File: config.mk
export PLATFORM = ihp-sg13g2
export DESIGN_NAME = bypass_bins_ctrl
export DESIGN_NICKNAME = d
export VERILOG_FILES = /design/src/rtl/cabac_pkg.sv /design/src/rtl/bypass_bin_step.sv /design/src/rtl/bypass_bins_ctrl.sv
export SDC_FILE = /design/constraint.sdc
export NUM_CORES = 1
export LEC_CHECK = 0
export ABC_AREA = 0
export ABC_CLOCK_PERIOD_IN_PS = 3400
export BUFFER_PORTS_ARGS = -buffer_cell sg13g2_buf_2
export CAP_MARGIN = 20
export CORE_MARGIN = 35
export CORE_UTILIZATION = 40
export DETAILED_ROUTE_END_ITERATION = 8
export SLEW_MARGIN = 10
export SYNTH_ARGS = -nofsm -noshare
export SYNTH_HDL_FRONTEND = slang
export SYNTH_SLANG_ARGS = --single-unit
File: constraint.sdc
create_clock -name clk -period 3.4 [get_ports clk]
set_clock_uncertainty 0.2 [all_clocks]
set_input_delay 0.51 -clock clk [delete_from_list [all_inputs] [get_ports clk]]
set_output_delay 0.51 -clock clk [all_outputs]
set_load 0.02 [all_outputs]
File: src/rtl/cabac_pkg.sv
// Shared CABAC decoder definitions: FSM state encoding, bypass-path
// constants and default datapath widths.
package cabac_pkg;

  // Default datapath widths of the arithmetic decoder registers.
  localparam int DEF_VALUE_W = 32;
  localparam int DEF_RANGE_W = 9;

  // m_value carries 7 more fraction bits than m_range on the bypass path.
  localparam int RANGE_SHIFT_EP = 7;

  // m_bitsNeeded after a byte refill, and the value that forces the next refill.
  localparam logic signed [3:0] BITS_NEEDED_INIT = 4'sb1000;  // -8
  localparam logic signed [3:0] BITS_NEEDED_LAST = 4'sb1111;  // -1

  // Bypass sequencer states.
  typedef enum logic [1:0] {
    IDLE,
    DECODE,
    WAIT_BYTE,
    FINISH
  } state_t;

endpackage : cabac_pkg

File: src/rtl/bypass_bin_step.sv
// Single bypass (equiprobable) bin decision: shift m_value left by one,
// optionally append a refill byte, then compare/subtract against range<<7.
module bypass_bin_step
  import cabac_pkg::*;
#(
  parameter int VALUE_W = DEF_VALUE_W,
  parameter int RANGE_W = DEF_RANGE_W
) (
  input  logic [VALUE_W-1:0] value,
  input  logic [RANGE_W-1:0] range,
  input  logic               refill,
  input  logic [7:0]         byte_in,
  output logic               bin,
  output logic [VALUE_W-1:0] value_next
);

  logic [VALUE_W-1:0] shifted;
  logic [VALUE_W-1:0] scaled;

  // Shift-in (plus refill byte), then the equiprobable compare/subtract.
  // NOTE: every output of a combinational block is assigned on every path,
  // otherwise synthesis infers a latch to hold the old value.
  always_comb begin
    shifted    = {value[VALUE_W-2:0], 1'b0}
               + (refill ? {{(VALUE_W-8){1'b0}}, byte_in} : '0);
    scaled     = {{(VALUE_W-RANGE_W){1'b0}}, range} << RANGE_SHIFT_EP;
    bin        = (shifted >= scaled);
    // value < scaled on entry keeps shifted - scaled < scaled, so one
    // subtraction always renormalises.
    value_next = bin ? (shifted - scaled) : shifted;
  end

endmodule : bypass_bin_step

File: src/rtl/bypass_bins_ctrl.sv
// Multi-bin bypass decoding sequencer (decodeBinsEP). Decodes one bin per
// cycle, stalls for a refill byte whenever m_bitsNeeded reaches -1, and
// hands back the packed bins with the updated m_value / m_bitsNeeded.
module bypass_bins_ctrl
  import cabac_pkg::*;
#(
  parameter int VALUE_W  = DEF_VALUE_W,
  parameter int RANGE_W  = DEF_RANGE_W,
  parameter int MAX_BINS = 32,
  parameter int CNT_W    = 6
) (
  input  logic                      clk,
  input  logic                      rst,
  input  logic                      start,
  input  logic [CNT_W-1:0]          num_bins,
  input  logic [RANGE_W-1:0]        range_in,
  input  logic [VALUE_W-1:0]        value_in,
  input  logic signed [3:0]         bits_needed_in,
  input  logic                      byte_valid,
  input  logic [7:0]                byte_in,
  output logic                      byte_ready,
  output logic                      busy,
  output logic                      done,
  output logic [MAX_BINS-1:0]       bins_out,
  output logic [VALUE_W-1:0]        value_out,
  output logic signed [3:0]         bits_needed_out
);

  localparam logic [CNT_W-1:0] CNT_MAX = CNT_W'(MAX_BINS);
  localparam logic [CNT_W-1:0] CNT_ONE = CNT_W'(1);

  state_t              state_q, state_d;
  logic [RANGE_W-1:0]  range_q, range_d;
  logic [VALUE_W-1:0]  value_q, value_d;
  logic signed [3:0]   bn_q, bn_d;
  logic [CNT_W-1:0]    cnt_q, cnt_d;
  logic [MAX_BINS-1:0] acc_q, acc_d;

  logic [CNT_W-1:0]    num_bins_sat;
  logic                refill;
  logic                step_bin;
  logic [VALUE_W-1:0]  step_value;

  // Requests larger than the accumulator are clipped to a full word.
  assign num_bins_sat = (num_bins > CNT_MAX) ? CNT_MAX : num_bins;

  // The byte is appended only while waiting for it; the step result is
  // committed only when byte_valid arrives.
  assign refill = (state_q == WAIT_BYTE);

  bypass_bin_step #(
    .VALUE_W (VALUE_W),
    .RANGE_W (RANGE_W)
  ) u_step (
    .value      (value_q),
    .range      (range_q),
    .refill     (refill),
    .byte_in    (byte_in),
    .bin        (step_bin),
    .value_next (step_value)
  );

  // Next-state and next-datapath logic; every register holds by default.
  always_comb begin
    state_d = state_q;
    range_d = range_q;
    value_d = value_q;
    bn_d    = bn_q;
    cnt_d   = cnt_q;
    acc_d   = acc_q;

    case (state_q)
      IDLE: begin
        if (start) begin
          range_d = range_in;
          value_d = value_in;
          bn_d    = bits_needed_in;
          cnt_d   = num_bins_sat;
          acc_d   = '0;
          state_d = (num_bins_sat == '0) ? FINISH : DECODE;
        end
      end

      DECODE: begin
        if (bn_q == BITS_NEEDED_LAST) begin
          // Bit budget exhausted: this cycle only requests a byte.
          state_d = WAIT_BYTE;
        end else begin
          value_d = step_value;
          bn_d    = bn_q + 4'sd1;
          acc_d   = {acc_q[MAX_BINS-2:0], step_bin};
          cnt_d   = cnt_q - CNT_ONE;
          state_d = (cnt_q == CNT_ONE) ? FINISH : DECODE;
        end
      end

      WAIT_BYTE: begin
        if (byte_valid) begin
          value_d = step_value;
          bn_d    = BITS_NEEDED_INIT;
          acc_d   = {acc_q[MAX_BINS-2:0], step_bin};
          cnt_d   = cnt_q - CNT_ONE;
          state_d = (cnt_q == CNT_ONE) ? FINISH : DECODE;
        end
      end

      FINISH: begin
        state_d = IDLE;
      end

      default: begin
        state_d = IDLE;
      end
    endcase
  end

  // State and datapath registers with synchronous reset.
  // NOTE: sequential state uses non-blocking assignments so every register
  // samples pre-edge values regardless of statement order.
  always_ff @(posedge clk) begin
    if (rst) begin
      state_q <= IDLE;
      range_q <= '0;
      value_q <= '0;
      bn_q    <= BITS_NEEDED_INIT;
      cnt_q   <= '0;
      acc_q   <= '0;
    end else begin
      state_q <= state_d;
      range_q <= range_d;
      value_q <= value_d;
      bn_q    <= bn_d;
      cnt_q   <= cnt_d;
      acc_q   <= acc_d;
    end
  end

  // Working registers double as result registers: they stop changing once
  // FINISH is reached and are only reloaded by the next accepted start.
  assign bins_out        = acc_q;
  assign value_out       = value_q;
  assign bits_needed_out = bn_q;

  assign done       = (state_q == FINISH);
  assign busy       = (state_q == DECODE) || (state_q == WAIT_BYTE);
  assign byte_ready = (state_q == WAIT_BYTE);

endmodule : bypass_bins_ctrl
==> flow_summary.yaml, run 1 <==
timing:
  fin_crit_ns: 3.15
  rsz0062_at_grt: "false"
  drv_fanout: 1
  fmax_mhz: 318
  maxSlewViolCount: 0
  finalHoldViolCount: 0
  timing.hold.ws_ns: 0.103
  fin_ws_ns: 0.251
  finalSetupTns_ns: 0
  tightestPinTransition_ns: 0.399
  slew_headroom: 0.841
  min_period_over_period: 0.926
  setup_viol: 0
clocking:
  postCtsSetupRepairBufs: 0
  cts_buffers: 17
  clk_latency_ns: 0.31
  cts_tree: "built"
  cts-htree-levels: 4
  ctsResizeCount: 0
  cts.sinks: 85
  root_buffer: "buf_8"
  clockBufferDepth: 2
  clk_pin_slew_worst_paths_ns: 0.03
  ctsHoldBuffers: 0
worst_setup_path:
  cp.arrival_ns: 3.11
  crit_chain: "inv_16 > nand2_2 > inv_4 > nand3_1 > a221oi_1 > buf_1 > o21ai_1 > buf_1 > and2_1 > nor4_1 > a21oi_1 > or2_1 > a21o_1 > and3_2 > buf_1 > nor2_2 > nand3b_1 > a221oi_1"
  slowest_stage: "dfrbpq_1"
  crit_buf_inv: 5
  max_stage_delay_ns: 0.33
  crit_path_end_kind: "flop"
  crit_cells: 18
  r2r_slack_ns: 0.25
  reg2reg_to: "value_out[20]$_SDFFE_PP0P_"
  startpoint: "state_q[0]$_SDFFE_PP0P_"
  crit_type: "flop to flop"
  crit_path_start_kind: "flop"
  cp_max_fo: 8
  path_delay_family: "simple AND/OR/NAND/NOR gates"
  ff2ff_path_depth: 18
  crit_top_cell: "buf_1"
  required_ns: 3.36
  timing.rr.start: "state_q[0]$_SDFFE_PP0P_"
logic_synthesis:
  ys_ff_latch: 85
  synth_ff_type: "dfrbpq_1"
  ys_types: 39
  yosys_warnings: 1
  syn_area_per_cell_sq_um: 13.3
  netlist_instances: 883
  syn-cell-area_sq_mm: 0.0118
  seq_area_frac_synth: 0.354
power_and_ir_drop:
  power_density_mw_per_mm2: 254
  cellLeakagePower_uw: 0.946
  total_power_uw: 3610
  vdd_drop_max_v: 0.00402
status:
  violations: "max-fanout violations"
  outcome: "finished, violations left"
route:
  ant_nets: 0
  vias_per_cell: 5.97
  drt-initial-drc-count: 399
  wl_metal3_microns: 14000
  wl_metal4_microns: 760
  metal2_length_microns: 16500
  wl_per_cell_microns: 27.9
  drc: 0
  dr.max_layer_used: "Metal4"
  drt-total-wl_microns: 31200
  firstDrtPassIters: 4
  via_count: 6689
cells_and_area:
  final_util: 0.498
  antenna_cells: 0
  mostFrequentLayoutCells: "133 x buf_2, 103 x nand2_1, 95 x a21oi_1"
  layout_commonest_cell: "buf_2"
  nets: 1174
  fill_cells: 1775
  layout-drive-gt1-share: 0.144
  syn_to_final_growth_pct: 20.6
placed_design:
  hpwl_microns: 25600
  port_buffers: 133
  pre_cts_ws_ns: 0.147
  globalplace.congestion: 0.526
die:
  die_area_sq_mm: 0.0583
  die_h_microns: 241
  ioPinCount: 134
  rows: 44
  core-area_sq_mm: 0.0285
  initial_core_util: 0.412
  nWellTaps: 0
  die_w_microns: 241
global_route:
  grt_pass1_wl_microns: 46400
  grt_max_degree: 17
  grt.total_usage: 0.0694
  grt_pass1_vias: 6719
  grt_overflow_total: 0
  antenna_found_initial: 0
min_path:
  hp-class: "flop to flop"
  whs_endpoint: "bins_out[31]$_SDFFE_PP0P_"
  holdCritStartpoint: "bins_out[31]$_SDFFE_PP0P_"
  hold_depth: 2
job:
  drv_cap: 0
==> per-layer routing <==
metal,up-vias,GRT usage
Metal1,3512,-
Metal3,133,0.115
Metal5,-,0
Metal2,3044,0.168
Metal4,0,0
==> cell usage after synthesis (11+ instances only) <==
library cell / instances / area, sq um
buf_2: 11 / 99.8
a21oi_1: 95 / 862
a22oi_1: 27 / 293
a21o_1: 21 / 267
o21ai_1: 81 / 735
inv_1: 31 / 169
and2_1: 28 / 254
nand2b_1: 18 / 163
nand3_1: 63 / 572
or2_1: 17 / 154
a221oi_1: 16 / 232
dfrbpq_1: 85 / 4160
nand2_1: 103 / 748
nor4_1: 16 / 174
nor2b_1: 13 / 118
buf_1: 66 / 479
nor3_1: 22 / 200
nor2_1: 59 / 428
xnor2_1: 26 / 377
==> how the worst max path moves through the flow <==
stage / to / slack, ns
floorplan: value_out[24]$_SDFFE_PP0P_ / 0.46
global placement: value_out[10]$_SDFFE_PP0P_ / 0.22
detailed placement: value_out[20]$_SDFFE_PP0P_ / 0.15
CTS: value_out[20]$_SDFFE_PP0P_ / 0.25
global route: value_out[10]$_SDFFE_PP0P_ / 0.06
finish: value_out[20]$_SDFFE_PP0P_ / 0.25
==> worst min-delay path, stage by stage (launching register included) <==
cell      delay, ns
dfrbpq_1       0.18
nand2_1        0.04
a21oi_1        0.05
==> flip-flops by register name, indices dropped and copies added (netlist names) <==
name,count
bins_out,32
bits_needed_out,4
cnt_q,6
range_q,9
state_q,2
value_out,32
==> per-stage QoR <==
stage,instances,area [sq um]
floorplan,967,12400
global placement,1092,13400
detailed placement,1092,13400
CTS,1120,14200
global route,1120,14200
finish,1120,14200
==> report_power, final <==
| part | total, uW | switching, uW | internal [uW] |
|---|---|---|---|
| Sequential | 1580 | 99.2 | 1480 |
| Combinational | 973 | 601 | 372 |
| Clock | 1050 | 334 | 714 |
| Total | 3610 | 1030 | 2570 |
==> cell families after synthesis <==
family,count (synthesis),share of synthesized area
muxes,10,0.0154
xor gates and xnor gates,36,0.0445
buffers and inverters,117,0.0821
AOI/OAI and AO/OA,242,0.206
DFF,85,0.354
other,1,0.000618
and+or+nand+nor,392,0.297
==> final cells by class <==
type / instances / area [sq um] / share of cell area
multi-input combinational: 680 / 6620 / 0.467
clock buffer: 17 / 749 / 0.0528
clock inverter: 11 / 59.9 / 0.00422
sequential: 85 / 4160 / 0.294
inverter: 33 / 214 / 0.0151
tie: 85 / 617 / 0.0435
timing repair buffer: 209 / 1760 / 0.124
Power figures use the tool's default switching activity.
==> inputs of run 2 (changes only) <==
--- a/config.mk
+++ b/config.mk
@@ -10,7 +10,7 @@
 export BUFFER_PORTS_ARGS = -buffer_cell sg13g2_buf_2
 export CAP_MARGIN = 20
 export CORE_MARGIN = 35
-export CORE_UTILIZATION = 40
+export CORE_UTILIZATION = 42
 export DETAILED_ROUTE_END_ITERATION = 8
 export SLEW_MARGIN = 10
 export SYNTH_ARGS = -nofsm -noshare
==> run 2 against run 1 <==
- largest cell class unchanged
- total power is essentially flat
- combinational power about the same
- register-to-register slack about the same
- the run still ends with max-fanout violations unresolved
- critical path type unchanged
==> flow_summary.yaml, run 2 (synthesis gave the netlist of run 1 again) <==
cells_and_area:
  nets: 1174
  mostFrequentLayoutCells: "135 x buf_2, 103 x nand2_1, 95 x a21oi_1"
  layout_commonest_cell: "buf_2"
  antenna_cells: 0
  syn_to_final_growth_pct: 20.7
  layout-drive-gt1-share: 0.146
  final_cells: 1120
clocking:
  cts-htree-levels: 4
  clk_pin_slew_worst_paths_ns: 0.03
  cts.sinks: 85
  ctsResizeCount: 0
  ctsHoldBuffers: 0
  cts_tree: "built"
  cts_buffers: 17
  clockBufferDepth: 2
  postCtsSetupRepairBufs: 0
  clk_latency_ns: 0.30
  root_buffer: "buf_8"
route:
  drt-initial-drc-count: 421
  wl_metal4_microns: 967
  ant_nets: 0
  drt-total-wl_microns: 30800
  drc: 0
  via_count: 6794
  firstDrtPassIters: 4
  vias_per_cell: 6.07
  wl_per_cell_microns: 27.5
  wl_metal3_microns: 13800
  metal2_length_microns: 16000
worst_setup_path:
  path_delay_family: "simple AND/OR/NAND/NOR gates"
  crit_path_end_kind: "flop"
  cp.arrival_ns: 3.14
  slowest_stage: "dfrbpq_1"
  required_ns: 3.38
  max_stage_delay_ns: 0.30
  crit_type: "flop to flop"
  crit_chain: "buf_1 > nand3b_1 > nor3_1 > and3_1 > nor4_1 > mux2_1 > a21o_1 > a21o_1 > a221oi_1 > a21o_1 > and3_2 > buf_1 > or4_1 > and4_1 > a21o_1"
  cp_max_fo: 8
  crit_top_cell: "a21o_1"
  crit_buf_inv: 2
  crit_path_start_kind: "flop"
  crit_cells: 15
  ff2ff_path_depth: 15
placed_design:
  globalplace.congestion: 0.528
  port_buffers: 133
  hpwl_microns: 25100
  dp_cells: 1092
timing:
  drv_fanout: 1
  finalSetupTns_ns: 0
  slew_headroom: 0.826
  finalHoldViolCount: 0
  min_period_over_period: 0.928
  fmax_mhz: 317
  fin_crit_ns: 3.16
  setup_viol: 0
  tightestPinTransition_ns: 0.437
  maxSlewViolCount: 0
  rsz0062_at_grt: "false"
die:
  die_area_sq_mm: 0.0563
  die_h_microns: 237
  initial_core_util: 0.433
  rows: 43
  ioPinCount: 134
  core-area_sq_mm: 0.0272
  die_w_microns: 237
  nWellTaps: 0
power_and_ir_drop:
  power_density_mw_per_mm2: 254
  total_power_uw: 3610
  vdd_drop_max_v: 0.00387
  cellLeakagePower_uw: 0.868
status:
  outcome: "finished, violations left"
  violations: "max-fanout violations"
global_route:
  antenna_found_initial: 0
  grt_max_degree: 17
  grt.total_usage: 0.0726
  grt_pass1_vias: 6728
  grt_pass1_wl_microns: 46500
  grt_overflow_total: 0
min_path:
  hold_depth: 2
  hp-class: "flop to flop"
job:
  drv_cap: 0
run 2: cell types whose count changed in the layout (fill, tap and decap cells not counted):
cell	before	now
buf_2	133	135
buf_1	76	74
run 2: where the power goes:
part	internal [uW]	total [uW]	switching, uW
logic	373	972	599
registers	1480	1580	95.4
clock network	714	1050	338
total	2570	3610	1030
run 2: metal layers:
layer   GRT usage  vias to the layer above  share of wire
Metal2      0.179                     3094           0.52
Metal4          0                        2          0.031
Metal1          -                     3525              -
Metal3      0.117                      173           0.45
Metal5          0                        -        0.00026
run 2: cell type report:
type	instances	area, sq um
fill	1630	13000
clock inverter	11	59.9
clock buffer	17	749
inverter	33	214
sequential	85	4160
timing repair buffer	209	1760
tie	85	617
multi-input combinational	680	6620
run 2: worst min-delay path: cells and delay by family, from the launching register on:
family          cells  cell delay, ns
compound gates      1            0.06
simple gates        1            0.04
flops               1            0.18
run 2: metrics by stage:
stage	hold WS (ns)	utilization	area, sq um	setup slack [ns]
final	0.107	0.522	14200	0.244
after global routing	0.131	0.522	14200	0.0581
after CTS	0.108	0.522	14200	0.261
after detailed placement	0.100	0.493	13400	0.0920
after global placement	0.0928	0.493	13400	0.148
after floorplan	0.0930	-	12400	0.463
run 2: final timing paths:
check                                                  end                      start  slack (ns)
worst min-delay path             bins_out[31]$_SDFFE_PP0P_  bins_out[31]$_SDFFE_PP0P_        0.11
worst min register to register   bins_out[31]$_SDFFE_PP0P_  bins_out[31]$_SDFFE_PP0P_        0.11
worst max-delay path            value_out[10]$_SDFFE_PP0P_    state_q[0]$_SDFFE_PP0P_        0.24
worst max register to register  value_out[10]$_SDFFE_PP0P_    state_q[0]$_SDFFE_PP0P_        0.24
==> inputs of run 3 (changes only) <==
--- a/config.mk
+++ b/config.mk
@@ -11,7 +11,9 @@
 export CAP_MARGIN = 20
 export CORE_MARGIN = 35
 export CORE_UTILIZATION = 42
+export CTS_CLUSTER_DIAMETER = 200
 export DETAILED_ROUTE_END_ITERATION = 8
+export RECOVER_POWER = 100
 export SLEW_MARGIN = 10
 export SYNTH_ARGS = -nofsm -noshare
 export SYNTH_HDL_FRONTEND = slang
==> run 3 against run 2 <==
- first-iteration DRC count up 0.24%
- maximum frequency about the same
- sequential share of layout area grew 0.27 points
- sequential cell count stayed put
- the run still ends with max-fanout violations unresolved
- global-route usage did not move
- highest routed layer unchanged
- worst setup slack worse by 0.0020 ns
==> flow_summary.yaml, run 3 (synthesis gave the netlist of run 1 again) <==
route:
  drt-initial-drc-count: 422
  wl_per_cell_microns: 27.5
  firstDrtPassIters: 4
  ant_nets: 0
  vias_per_cell: 6.06
  drt-total-wl_microns: 30800
  via_count: 6790
  drc: 0
worst_setup_path:
  ff2ff_path_depth: 15
  endpoint: "value_out[10]$_SDFFE_PP0P_"
  reg2reg_to: "value_out[10]$_SDFFE_PP0P_"
  cp_max_fo: 8
  crit_type: "flop to flop"
  startpoint: "state_q[0]$_SDFFE_PP0P_"
  cp.arrival_ns: 3.14
  crit_path_start_kind: "flop"
  timing.rr.start: "state_q[0]$_SDFFE_PP0P_"
  crit_path_end_kind: "flop"
  r2r_slack_ns: 0.24
  required_ns: 3.38
power_and_ir_drop:
  pwr-share-comb: 0.266
  power_frac_seq: 0.440
  cellLeakagePower_uw: 0.868
  clkPwrFrac: 0.294
  vdd_drop_max_v: 0.00340
  switchingPower_uw: 1030
  switching_share: 0.287
  power_density_mw_per_mm2: 255
  total_power_uw: 3590
  p_int_uw: 2560
placed_design:
  pre_cts_ws_ns: 0.0920
  port_buffers: 133
  hpwl_microns: 25100
  dp_cells: 1092
  globalplace.congestion: 0.528
timing:
  slew_headroom: 0.816
  fmax_mhz: 317
  maxSlewViolCount: 0
  min_period_over_period: 0.929
  drv_fanout: 1
  setup_viol: 0
  fin_ws_ns: 0.242
  finalSetupTns_ns: 0
  rsz0062_at_grt: "false"
  tightestPinTransition_ns: 0.461
  fin_crit_ns: 3.16
  finalHoldViolCount: 0
clocking:
  root_buffer: "buf_8"
  postCtsSetupRepairBufs: 0
  clk_latency_ns: 0.30
  cts.sinks: 85
  clockBufferDepth: 2
  ctsHoldBuffers: 0
  clk_pin_slew_worst_paths_ns: 0.03
  cts_tree: "built"
  ctsResizeCount: 0
  cts-htree-levels: 4
  cts_buffers: 17
global_route:
  grt.total_usage: 0.0726
  grt_pass1_wl_microns: 46500
  grt_max_degree: 17
  grt_pass1_vias: 6728
  antenna_found_initial: 0
  grt_overflow_total: 0
cells_and_area:
  mostFrequentLayoutCells: "144 x buf_1, 104 x nand2_1, 95 x a21oi_1"
  layout_commonest_cell: "buf_1"
  fill_cells: 1658
  final_util: 0.518
  syn_to_final_growth_pct: 19.6
  antenna_cells: 0
  nets: 1174
  layout-drive-gt1-share: 0.0821
  final_cells: 1120
min_path:
  hold_depth: 2
  hp-class: "flop to flop"
status:
  violations: "max-fanout violations"
  outcome: "finished, violations left"
die:
  die_w_microns: 237
  initial_core_util: 0.433
  die_area_sq_mm: 0.0563
  core-area_sq_mm: 0.0272
  ioPinCount: 134
  die_h_microns: 237
  nWellTaps: 0
  rows: 43
job:
  drv_cap: 0
==> run 3: changes by cell type in the layout (fill, tap and decap cells not counted) <==
| cell | delta |
|---|---|
| nand2_2 | -1 |
| nand2_1 | +1 |
| buf_2 | -70 |
| buf_1 | +70 |
==> run 3: critical path, stage by stage (launching register included) <==
cell and delay, ns:
dfrbpq_1 0.30, buf_1 0.23, nand3b_1 0.14, nor3_1 0.05, and3_1 0.09, nor4_1 0.30
mux2_1 0.25, a21o_1 0.14, a21o_1 0.18, a221oi_1 0.21, a21o_1 0.22, and3_2 0.21
buf_1 0.17, or4_1 0.13, and4_1 0.15, a21o_1 0.07
==> run 3: layout make-up <==
type	count	area, sq um	share of cell area
inverter	33	214	0.0152
multi-input combinational	680	6610	0.471
clock buffer	17	749	0.0533
clock inverter	11	59.9	0.00426
sequential	85	4160	0.296
tie	85	617	0.0439
timing repair buffer	209	1630	0.116
==> run 3: power groups by stage <==
| stage | combinational (uW) | sequential, uW | clock (uW) |
|---|---|---|---|
| after global routing | 1070 | 1590 | 1120 |
| final | 954 | 1580 | 1050 |
| after global placement | 964 | 1590 | 0 |
| after CTS | 973 | 1580 | 1070 |
| after detailed placement | 967 | 1590 | 0 |
| after floorplan | 693 | 1580 | 0 |
==> run 3: worst min-delay path by stage <==
stage / startpoint / to / slack (ns)
2_1_floorplan: cnt_q[3]$_SDFFE_PP0P_ / cnt_q[3]$_SDFFE_PP0P_ / 0.09
3_3_place_gp: bins_out[31]$_SDFFE_PP0P_ / bins_out[31]$_SDFFE_PP0P_ / 0.09
3_5_place_dp: bins_out[31]$_SDFFE_PP0P_ / bins_out[31]$_SDFFE_PP0P_ / 0.10
4_1_cts: bins_out[31]$_SDFFE_PP0P_ / bins_out[31]$_SDFFE_PP0P_ / 0.11
5_1_grt: bins_out[9]$_SDFFE_PP0P_ / bins_out[9]$_SDFFE_PP0P_ / 0.13
6_report: bins_out[31]$_SDFFE_PP0P_ / bins_out[31]$_SDFFE_PP0P_ / 0.11
==> run 3: stage by stage <==
| step | instance area, sq um | hold slack (ns) |
|---|---|---|
| final | 14100 | 0.107 |
| after global routing | 14100 | 0.129 |
| after CTS | 14200 | 0.108 |
| after detailed placement | 13400 | 0.100 |
| after global placement | 13400 | 0.0928 |
| after floorplan | 12400 | 0.0930 |
==> run 3: metal layers <==
| layer | global-route usage | wire length, microns | vias to the layer above | part of all wire |
|---|---|---|---|---|
| Metal3 | 0.117 | 13900 | 172 | 0.45 |
| Metal2 | 0.179 | 15900 | 3093 | 0.52 |
| Metal1 | - | - | 3523 | - |
| Metal5 | 0 | 35 | - | 0.0011 |
| Metal4 | 0 | 1020 | 2 | 0.033 |
